===== config.mk =====
export PLATFORM = asap7
export DESIGN_NAME = toy_regfile_wb_arbiter_flat
export DESIGN_NICKNAME = d
export VERILOG_FILES = /design/src/rtl/toy_regfile_wb_arbiter_if.sv /design/src/rtl/toy_regfile_wb_arbiter.sv /design/src/flat_wrapper.sv
export SDC_FILE = /design/constraint.sdc
export NUM_CORES = 1
export LEC_CHECK = 0
export ABC_CLOCK_PERIOD_IN_PS = 860
export BUFFER_PORTS_ARGS = -buffer_cell BUFx2_ASAP7_75t_R
export CAP_MARGIN = 10
export CELL_PAD_IN_SITES_DETAIL_PLACEMENT = 0
export CELL_PAD_IN_SITES_GLOBAL_PLACEMENT = 1
export CORE_ASPECT_RATIO = 1.1
export CORE_MARGIN = 2
export CORE_UTILIZATION = 46
export CORNER = BC
export DETAILED_ROUTE_END_ITERATION = 8
export GPL_TIMING_DRIVEN = 0
export MAX_ROUTING_LAYER = M5
export PLACE_DENSITY = 0.88
export SYNTH_ARGS = -nofsm -noshare
export SYNTH_HDL_FRONTEND = slang
export SYNTH_SLANG_ARGS = --single-unit
export TNS_END_PERCENT = 100

===== constraint.sdc =====
# times in ps, capacitances in fF
create_clock -name clk -period 860 [get_ports clk]
set_clock_uncertainty 20 [all_clocks]
set_input_delay 43 -clock clk [delete_from_list [all_inputs] [get_ports clk]]
set_output_delay 43 -clock clk [all_outputs]
set_load 0.5 [all_outputs]

===== src/rtl/toy_regfile_wb_arbiter_if.sv =====
`default_nettype none
// +------------------------------------------------------------------+
// | Module   : toy_regfile_wb_arbiter_if                             |
// | Brief    : Writeback request bus from EUs/load/CSR to arbiter.   |
// | Revision : 1.0                                                   |
// +------------------------------------------------------------------+
interface toy_regfile_wb_arbiter_if #(
    parameter int REQ_NUM          = 6,
    parameter int PHY_REG_ID_WIDTH = 6,
    parameter int REG_WIDTH        = 32
);
    logic [REQ_NUM-1:0]                       v_req_vld;
    logic [REQ_NUM-1:0][PHY_REG_ID_WIDTH-1:0] v_req_index;
    logic [REQ_NUM-1:0][REG_WIDTH-1:0]        v_req_data;
    logic [REQ_NUM-1:0]                       v_req_rdy;

    modport master (
        output v_req_vld,
        output v_req_index,
        output v_req_data,
        input  v_req_rdy
    );

    modport slave (
        input  v_req_vld,
        input  v_req_index,
        input  v_req_data,
        output v_req_rdy
    );
endinterface
`default_nettype wire


===== src/rtl/toy_regfile_wb_arbiter.sv =====
`default_nettype none
// +------------------------------------------------------------------+
// | Module   : toy_regfile_wb_arbiter                                |
// | Brief    : Round-robin packing of writeback requests onto the    |
// |            physical regfile write ports, with reg-0 filtering.   |
// | Revision : 1.0                                                   |
// +------------------------------------------------------------------+
module toy_regfile_wb_arbiter #(
    parameter int REQ_NUM          = 6,
    parameter int WR_PORT_NUM      = 4,
    parameter int MODE             = 0,
    parameter int PHY_REG_ID_WIDTH = 6,
    parameter int REG_WIDTH        = 32
) (
    input  logic                                       clk,
    input  logic                                       rst_n,
    toy_regfile_wb_arbiter_if.slave                    req_if,
    input  logic                                       wb_stall,
    output logic [WR_PORT_NUM-1:0]                     v_wr_en,
    output logic [WR_PORT_NUM-1:0][PHY_REG_ID_WIDTH-1:0] v_wr_reg_index,
    output logic [WR_PORT_NUM-1:0][REG_WIDTH-1:0]      v_wr_reg_data,
    output logic [31:0]                                wr_cnt,
    output logic [31:0]                                drop_cnt
);
    localparam int c_ptr_w  = (REQ_NUM > 1) ? $clog2(REQ_NUM) : 1;
    localparam int c_sum_w  = c_ptr_w + 1;
    localparam int c_port_w = (WR_PORT_NUM > 1) ? $clog2(WR_PORT_NUM) : 1;
    localparam int c_cnt_w  = $clog2(REQ_NUM + 1);

    logic [c_ptr_w-1:0]                           rr_ptr_q, rr_ptr_d;
    logic [WR_PORT_NUM-1:0]                       wr_en_q, wr_en_d;
    logic [WR_PORT_NUM-1:0][PHY_REG_ID_WIDTH-1:0] wr_idx_q, wr_idx_d;
    logic [WR_PORT_NUM-1:0][REG_WIDTH-1:0]        wr_data_q, wr_data_d;
    logic [31:0]                                  wr_cnt_q, wr_cnt_d;
    logic [31:0]                                  drop_cnt_q, drop_cnt_d;

    logic [REQ_NUM-1:0]  is_drop;
    logic [REQ_NUM-1:0]  rdy;
    logic [c_cnt_w-1:0]  grant_cnt;
    logic [c_cnt_w-1:0]  drop_num;
    logic [c_ptr_w-1:0]  last_grant;
    logic [c_sum_w-1:0]  scan_sum;
    logic [c_ptr_w-1:0]  scan_pos;
    logic [c_port_w-1:0] port_sel;
    logic [32:0]         wr_sum;
    logic [32:0]         drop_sum;

    // Reg-0 writes in INT mode are acknowledged but never reach a port.
    always_comb begin
        is_drop = '0;
        for (int i = 0; i < REQ_NUM; i++) begin
            if (MODE == 0 && req_if.v_req_vld[i] && req_if.v_req_index[i] == '0) begin
                is_drop[i] = 1'b1;
            end
        end
    end

    always_comb begin
        rdy        = '0;
        grant_cnt  = '0;
        drop_num   = '0;
        last_grant = rr_ptr_q;
        scan_sum   = '0;
        scan_pos   = '0;
        port_sel   = '0;
        wr_en_d    = '0;
        wr_idx_d   = wr_idx_q;
        wr_data_d  = wr_data_q;
        if (rst_n && !wb_stall) begin
            for (int s = 0; s < REQ_NUM; s++) begin
                scan_sum = {1'b0, rr_ptr_q} + c_sum_w'(s);
                if (scan_sum >= c_sum_w'(REQ_NUM)) begin
                    scan_sum = scan_sum - c_sum_w'(REQ_NUM);
                end
                scan_pos = scan_sum[c_ptr_w-1:0];
                if (is_drop[scan_pos]) begin
                    rdy[scan_pos] = 1'b1;
                    drop_num      = drop_num + c_cnt_w'(1);
                end else if (req_if.v_req_vld[scan_pos] && grant_cnt < c_cnt_w'(WR_PORT_NUM)) begin
                    port_sel            = grant_cnt[c_port_w-1:0];
                    rdy[scan_pos]       = 1'b1;
                    wr_en_d[port_sel]   = 1'b1;
                    wr_idx_d[port_sel]  = req_if.v_req_index[scan_pos];
                    wr_data_d[port_sel] = req_if.v_req_data[scan_pos];
                    last_grant          = scan_pos;
                    grant_cnt           = grant_cnt + c_cnt_w'(1);
                end
            end
        end

        // Next scan starts just past the last winner; drops never move it.
        rr_ptr_d = rr_ptr_q;
        if (grant_cnt != '0) begin
            rr_ptr_d = (last_grant == c_ptr_w'(REQ_NUM - 1)) ? '0 : last_grant + c_ptr_w'(1);
        end

        wr_sum     = {1'b0, wr_cnt_q} + 33'(grant_cnt);
        drop_sum   = {1'b0, drop_cnt_q} + 33'(drop_num);
        wr_cnt_d   = wr_sum[32] ? '1 : wr_sum[31:0];
        drop_cnt_d = drop_sum[32] ? '1 : drop_sum[31:0];
    end

    always_ff @(posedge clk or negedge rst_n) begin
        if (!rst_n) begin
            rr_ptr_q   <= '0;
            wr_en_q    <= '0;
            wr_idx_q   <= '0;
            wr_data_q  <= '0;
            wr_cnt_q   <= '0;
            drop_cnt_q <= '0;
        end else begin
            rr_ptr_q   <= rr_ptr_d;
            wr_en_q    <= wr_en_d;
            wr_idx_q   <= wr_idx_d;
            wr_data_q  <= wr_data_d;
            wr_cnt_q   <= wr_cnt_d;
            drop_cnt_q <= drop_cnt_d;
        end
    end

    assign req_if.v_req_rdy = rdy;
    assign v_wr_en          = wr_en_q;
    assign v_wr_reg_index   = wr_idx_q;
    assign v_wr_reg_data    = wr_data_q;
    assign wr_cnt           = wr_cnt_q;
    assign drop_cnt         = drop_cnt_q;
endmodule
`default_nettype wire


===== src/flat_wrapper.sv =====
// flat-port wrapper written by rule: the top's interface ports become plain ports
module toy_regfile_wb_arbiter_flat 
#(
    parameter int REQ_NUM          = 6,
    parameter int WR_PORT_NUM      = 4,
    parameter int MODE             = 0,
    parameter int PHY_REG_ID_WIDTH = 6,
    parameter int REG_WIDTH        = 32
)
  (clk, rst_n, wb_stall, v_wr_en, v_wr_reg_index, v_wr_reg_data, wr_cnt, drop_cnt, req_if_v_req_vld, req_if_v_req_index, req_if_v_req_data, req_if_v_req_rdy);
  toy_regfile_wb_arbiter_if #(.REQ_NUM(REQ_NUM), .PHY_REG_ID_WIDTH(PHY_REG_ID_WIDTH), .REG_WIDTH(REG_WIDTH)) req_if_i ();
  input  logic clk;
  input  logic rst_n;
  input  logic wb_stall;
  output logic [WR_PORT_NUM-1:0] v_wr_en;
  output logic [WR_PORT_NUM-1:0][PHY_REG_ID_WIDTH-1:0] v_wr_reg_index;
  output logic [WR_PORT_NUM-1:0][REG_WIDTH-1:0] v_wr_reg_data;
  output logic [31:0] wr_cnt;
  output logic [31:0] drop_cnt;
  input wire logic [$bits(req_if_i.v_req_vld)-1:0] req_if_v_req_vld;
  input wire logic [$bits(req_if_i.v_req_index)-1:0] req_if_v_req_index;
  input wire logic [$bits(req_if_i.v_req_data)-1:0] req_if_v_req_data;
  output wire logic [$bits(req_if_i.v_req_rdy)-1:0] req_if_v_req_rdy;
  assign req_if_i.v_req_vld = req_if_v_req_vld;
  assign req_if_i.v_req_index = req_if_v_req_index;
  assign req_if_i.v_req_data = req_if_v_req_data;
  assign req_if_v_req_rdy = req_if_i.v_req_rdy;
  toy_regfile_wb_arbiter #(.REQ_NUM(REQ_NUM), .WR_PORT_NUM(WR_PORT_NUM), .MODE(MODE), .PHY_REG_ID_WIDTH(PHY_REG_ID_WIDTH), .REG_WIDTH(REG_WIDTH)) u_core (.clk(clk), .rst_n(rst_n), .req_if(req_if_i), .wb_stall(wb_stall), .v_wr_en(v_wr_en), .v_wr_reg_index(v_wr_reg_index), .v_wr_reg_data(v_wr_reg_data), .wr_cnt(wr_cnt), .drop_cnt(drop_cnt));
endmodule

Word-level counts from Yosys, hierarchy flattened
Cells that the tools add are included.
{ "classes": {"reduce_logical": 31, "eq_ne": 1, "n_addsub": 24, "muxes": 236, "bitwise_logic": 10, "order_cmp": 33} }
{ "ops": {"columns": ["op", "n"], "rows": [
  ["$mux W128", 14],
  ["$bwmux W128", 5],
  ["$bmux W32 S3", 6],
  ["$mux W32", 16],
  ["$mux W24", 14],
  ["$demux W32 S2", 5],
  ["$mux W6", 32],
  ["$mux W3", 56],
  ["$bwmux W24", 5],
  ["$bmux W6 S3", 6],
  ["$add A32 B3 Y33", 2],
  ["$demux W6 S2", 5],
  ["$mux W4", 15],
  ["$bmux W1 S3", 12],
  ["$logic_not A6 Y1", 6],
  ["$mux W1", 34],
  ["$add A3 B1 Y3 const B", 11],
  ["$or A6 B6 Y6", 5],
  ["$lt A3 B4 Y1 const B", 6],
  ["$logic_and A1 B1 Y1", 23],
  ["$ge A4 B3 Y1 const B", 5],
  ["$demux W1 S3", 6],
  ["$ge A3 B1 Y1 const B", 6],
  ["$sub A3 B3 Y3 const B", 6],
  ["other kinds (13)", 34]
]} }
{ "totals": {"in_bits": 237, "word_cells": 347, "ff_bits": 223, "out_inout_bits": 226} }

Logic depth before layout (Yosys ltp)
{ "depth": {"depth_word": 36, "mapped_depth": 30, "mapped_depth_nobuf": 26} }

Least setup slack after synthesis
OpenSTA, ideal clock, no wires.
{ "synth_timing": {"path_type": "flip-flop to flip-flop", "start": "register u_core.rr_ptr_q[0]", "end": "register u_core.drop_cnt_q[30] (netlist: u_core.drop_cnt[30])", "path_buffers": 3, "setup_ps": 15.3, "t_required_ps": 824.7, "path_stages_with_launch": 30, "t_arrival_ps": 739.4, "synth_period_minus_slack_ps": 774.7, "slack_ps": 85.3, "path_cell_list": "DFFASRHQNx1 -> BUFx6f -> OR4x1 -> OR5x1 -> AND2x2 -> AO222x2 -> BUFx6f -> BUFx2 -> OR2x2 -> AND2x2 -> NAND2x1 -> OA21x2 -> OA222x2 -> AO21x1 -> AND3x1 -> FAx1 -> INVx1 -> FAx1 -> OR4x1 -> OR5x1 -> OR5x1 -> OR2x2 -> OR3x1 -> OR3x1 -> OR2x2 -> OR5x1 -> OR3x1 -> NOR3x1 -> XNOR2x2 -> NAND2x1"} }
{ "synth_via": {"elab_chain_cells": 24, "word_cells_on_any_way": 60, "cone_classes": "17 x add/sub; 6 x order compare; 37 x mux"} }
{ "synth_rtl": {"columns": ["item", "line_no", "text"], "rows": [
  ["start, declared", "toy_regfile_wb_arbiter.sv:30", "logic [c_ptr_w-1:0] rr_ptr_q, rr_ptr_d;"],
  ["start signal, assigned", "toy_regfile_wb_arbiter.sv:112", "rr_ptr_q <= rr_ptr_d;"],
  ["$sub A3 B3 Y3 / $ge A3 B3 Y1 (equally long branches)", "toy_regfile_wb_arbiter.sv:73, toy_regfile_wb_arbiter.sv:72", null],
  ["$mux W3", "toy_regfile_wb_arbiter.sv:72", "if (scan_sum >= c_sum_w'(REQ_NUM)) begin"],
  ["$mux W3", "toy_regfile_wb_arbiter.sv:69", "if (rst_n && !wb_stall) begin"],
  ["$bmux W1 S3", "toy_regfile_wb_arbiter.sv:76", "if (is_drop[scan_pos]) begin"],
  ["$mux W1 (not written as such)", "toy_regfile_wb_arbiter.sv:76", null],
  ["$mux W1", "toy_regfile_wb_arbiter.sv:76", null],
  ["$mux W3", "toy_regfile_wb_arbiter.sv:69", null],
  ["$add A3 B1 Y3", "toy_regfile_wb_arbiter.sv:78", "drop_num = drop_num + c_cnt_w'(1);"],
  ["[9 not listed]", null, null],
  ["$mux W3", "toy_regfile_wb_arbiter.sv:76", null],
  ["$mux W3", "toy_regfile_wb_arbiter.sv:69", null],
  ["$add A3 B1 Y3", "toy_regfile_wb_arbiter.sv:78", null],
  ["$mux W3 *", "toy_regfile_wb_arbiter.sv:76", null],
  ["$mux W3 *", "toy_regfile_wb_arbiter.sv:69", null],
  ["$add A32 B3 Y33 *", "toy_regfile_wb_arbiter.sv:98", "drop_sum = {1'b0, drop_cnt_q} + 33'(drop_num);"],
  ["$mux W32 *", "toy_regfile_wb_arbiter.sv:100", "drop_cnt_d = drop_sum[32] ? '1 : drop_sum[31:0];"],
  ["named net u_core.drop_cnt_d[30]", "toy_regfile_wb_arbiter.sv:35", "logic [31:0] drop_cnt_q, drop_cnt_d;"],
  ["end signal, assigned", "toy_regfile_wb_arbiter.sv:117", "drop_cnt_q <= drop_cnt_d;"],
  ["end, declared", "toy_regfile_wb_arbiter.sv:35", null]
]} }
The timed path passes the listed nets; every way through them passes the cells marked *. The select of a mux whose other input is x is not followed.
A chain may end at the register's enable or synchronous reset.

Worst setup path after layout
{ "layout_timing": {"start": "register u_core.rr_ptr_q[0]", "end": "register u_core.drop_cnt_q[22] (netlist: u_core.drop_cnt[22])"} }
Same word-level chain as after synthesis.

==> flow_summary_export.csv <==
group,metric,value,unit
cells_and_area,fillers,4676,
detailed_routing,wl,14300,microns
yosys,synth-simple-area-share,22.6,%
cells_and_area,nets,4112,
detailed_routing,firstDrtPassIters,5,
floorplan,dieArea,0.00105,sq mm
clock_network,h-tree-depth,1,
timing,hold_viol_final,0,
yosys,yosys.area_share.xor_xnor,1.29,%
outcome,status,"completed",
cells_and_area,fin_util,54.2,%
timing,fin_crit_sh,97.7,%
detailed_routing,m3WireLength,6570,microns
cells_and_area,syn_to_final_growth,15.8,%
clock_network,cts_sinks,223,
detailed_routing,wl_m2,4780,microns
cells_and_area,n_antenna_cell,0,
timing,setup_viol,0,
run,cap_violations,0,
detailed_routing,vias,35400,
critical_path,cp_max_fo,10,
detailed_routing,drtIter0Drc,1079,
critical_path,r2r_setup_slack,20,ps
clock_network,path_clk_slew,15,ps
yosys,synth.distinct_cells,50,
critical_path,cp-start-kind,"flop",
critical_path,crit_family,"simple AND/OR/NAND/NOR gates",
global_routing,overflow,0,
yosys,synth_comb_area_leader,"compound AO/OA/AOI/OAI gates",
timing,tightest_slew,191,ps
yosys,ys.flop_type,"DFFASRHQNx1",
detailed_routing,wl_per_cell,3.43,microns
floorplan,fp-row-count,109,
critical_path,criticalPathCategory,"flop to flop",
yosys,ys_seq_area_share,22.7,%
yosys,syn_area_per_cell,0.118,sq um
cells_and_area,drive_above_1_share,48.2,%
critical_path,path_buf_inv,5,
placement,port_buffers,462,
critical_path,cp_slowest_cell,"OR5x1",
critical_path,crit_arrival,868,ps
timing,rsz0062_at_grt,"no",
timing,fin_setup_tns,0,ps
clock_network,root_buffer,"BUFx8",
detailed_routing,m4WireLength,2360,microns
yosys,synth_fa_ha_area_share,0.289,%
critical_path,cp.required,888,ps
global_routing,grt_max_degree,80,
global_routing,grt_pass1_vias,29300,
floorplan,start_util,46.8,%
yosys,syn-instance-count,3163,
placement,place.detailed.hpwl,12500,microns
cells_and_area,multi_input_area,251,sq um
placement,gp_congestion,0.783,
floorplan,die_w,31.1,microns
yosys,ys_seq_elements,223,
global_routing,track_usage,19.9,%
clock_network,cts_tree,"done",
floorplan,die_y,33.9,microns
floorplan,core,796,sq um
critical_path,cpPeakStageDelay,48,ps
timing,max-slew-margin-rel,40.5,%
clock_network,clk_path_buf_depth,3,
hold_path,hold_path_class,"input pin to async pin",
global_routing,grt_pass1_wl,19500,microns
floorplan,io_pins,463,
yosys,synth_compound_area_share,43.2,%
detailed_routing,top_layer,"M5",
clock_network,cts_buffers,13,
yosys,synthArstFlopShare,100,%
timing,slew_viol_final,0,
detailed_routing,postRouteAntennaNets,0,
yosys,netlist_area,373,sq um
cells_and_area,final_area,431,sq um
timing,max_freq,1190,MHz
timing,finalCriticalPeriod,840,ps
yosys,ys_warn_count,1,
detailed_routing,vias_per_cell,8.52,
detailed_routing,drt_drc_violations_left,0,
clock_network,worstSkewPairLatency,64,ps
critical_path,crit_path_end_kind,"flop",
placement,placed_area,425,sq um
timing,holdWs,13.1,ps
cells_and_area,seq_area,84.5,sq um
cell type report:
cell class | instances | share of cell area [%]
tie cells | 223 | 2.26
multi-input cells | 2313 | 58.3
plain buffers | 286 | 5.07
clock buffers | 20 | 1.20
repair buffers | 471 | 8.15
flip-flops and latches | 223 | 19.6
inverters | 340 | 3.46
well taps | 273 | 1.85
clock inverters | 2 | 0.162
cell usage after synthesis (all sizes together) (3+ instances only):
| cell type | instances | area (sq um) |
|---|---|---|
| AOI221 | 5 | 1.02 |
| AND3 | 25 | 2.19 |
| AND4 | 5 | 0.510 |
| OR5 | 10 | 1.17 |
| AOI21 | 178 | 20.8 |
| AND2 | 461 | 40.4 |
| NOR3 | 5 | 0.802 |
| XOR2 | 4 | 0.642 |
| AO21 | 434 | 38.2 |
| AO211 | 8 | 1.87 |
| AO221 | 117 | 17.1 |
| OR4 | 17 | 1.74 |
| OA22 | 3 | 0.437 |
| DFFASRHQN | 223 | 84.5 |
| OA222 | 3 | 0.525 |
| NAND2 | 156 | 13.7 |
| OR2 | 131 | 11.5 |
| OA21 | 196 | 20.0 |
| INV | 340 | 14.9 |
| NOR2 | 43 | 3.94 |
| OAI21 | 35 | 4.08 |
| BUF | 286 | 21.9 |
| XNOR2 | 26 | 4.17 |
| NAND3 | 6 | 0.962 |
| AO32 | 16 | 1.87 |
| FA | 4 | 0.816 |
| AOI211 | 76 | 13.3 |
| AO222 | 163 | 28.5 |
| OA31 | 3 | 0.656 |
| AOI22 | 28 | 4.08 |
| OA211 | 64 | 7.46 |
| AO22 | 4 | 0.525 |
| AND5 | 10 | 1.34 |
| OR3 | 71 | 6.21 |
cells by family (layout without fill, tap and decap cells):
| family | after synthesis | count (layout) |
|---|---|---|
| adders and majority gates | 6 | 6 |
| other | 1 | 223 |
| DFF | 223 | 223 |
| AOI/OAI and AO/OA | 1337 | 1337 |
| buffers and inverters | 626 | 1119 |
| xor gates and xnor gates | 30 | 30 |
| and+or+nand+nor | 940 | 940 |
path summary, 6_finish.rpt:
path,cells past startpoint,start,endpoint
setup reg to reg,29,u_core.rr_ptr_q[0]$_DFFE_PN0P_,u_core.drop_cnt[22]$_DFF_PN0_
min in group clk,6,wb_stall,u_core.drop_cnt[0]$_DFF_PN0_
setup / recovery,29,u_core.rr_ptr_q[0]$_DFFE_PN0P_,u_core.drop_cnt[22]$_DFF_PN0_
hold reg to reg,1,u_core.drop_cnt[27]$_DFF_PN0_,u_core.drop_cnt[27]$_DFF_PN0_
max in group asynchronous,7,rst_n,u_core.drop_cnt[17]$_DFF_PN0_
hold / removal,5,rst_n,u_core.v_wr_reg_data[90]$_DFFE_PN0P_
placed cells by master, fill, tap and decap left out, types with 5 or more instances in the layout:
cell / instances
AOI211x1: 76
AO221x1: 117
OR5x1: 10
AO211x2: 8
NAND3x1: 6
AOI221x1: 5
OR3x1: 71
OAI21x1: 35
INVx1: 337
OA21x2: 196
AO222x2: 163
BUFx3: 19
AOI21x1: 178
OA211x2: 64
BUFx6f: 9
AO21x2: 15
BUFx16f: 13
AND3x1: 25
OR4x1: 16
AOI22x1: 28
NOR3x1: 5
AND4x1: 5
XNOR2x2: 26
BUFx2: 722
DFFASRHQNx1: 223
AND2x2: 460
AND5x1: 9
AO32x1: 16
AO21x1: 419
TIEHIx1: 223
BUFx8: 6
NAND2x1: 155
OR2x2: 131
NOR2x1: 40
worst min-delay path, stage by stage:
cell	delay [ps]
BUFx2	10
BUFx2	12
BUFx5	14
BUFx2	14
BUFx16f	16
per-layer routing:
layer	global-route usage [%]	vias to the layer above
M1	-	12600
M2	35.3	19000
M3	30.5	3387
M4	5.74	416
M5	3.14	0
M6	-	0
M7	-	-
repair_timing:
action / 4_1_cts / 5_1_grt
hold buffers: 4 / 0
endpoints found under the hold margin: 78 / 0
setup endpoints to repair: 0 / 19
setup buffers: 0 / 2
gates resized for setup: 0 / 1
flip-flops by register name, summed over array words and instances (netlist names):
signal                 flops
u_core.v_wr_reg_index     24
u_core.rr_ptr_q            3
u_core.wr_cnt             32
u_core.v_wr_en             4
u_core.drop_cnt           32
u_core.v_wr_reg_data     128
per-stage QoR:
step	cells	setup slack, ps
floorplan	3385	85.3
global placement	4120	-108
detailed placement	4123	28.3
CTS	4149	23.3
global route	4151	0.451
finish	4151	19.8
Power is not shown: default switching activity piles up to over one toggle a cycle in this logic, so the estimate is an artifact.
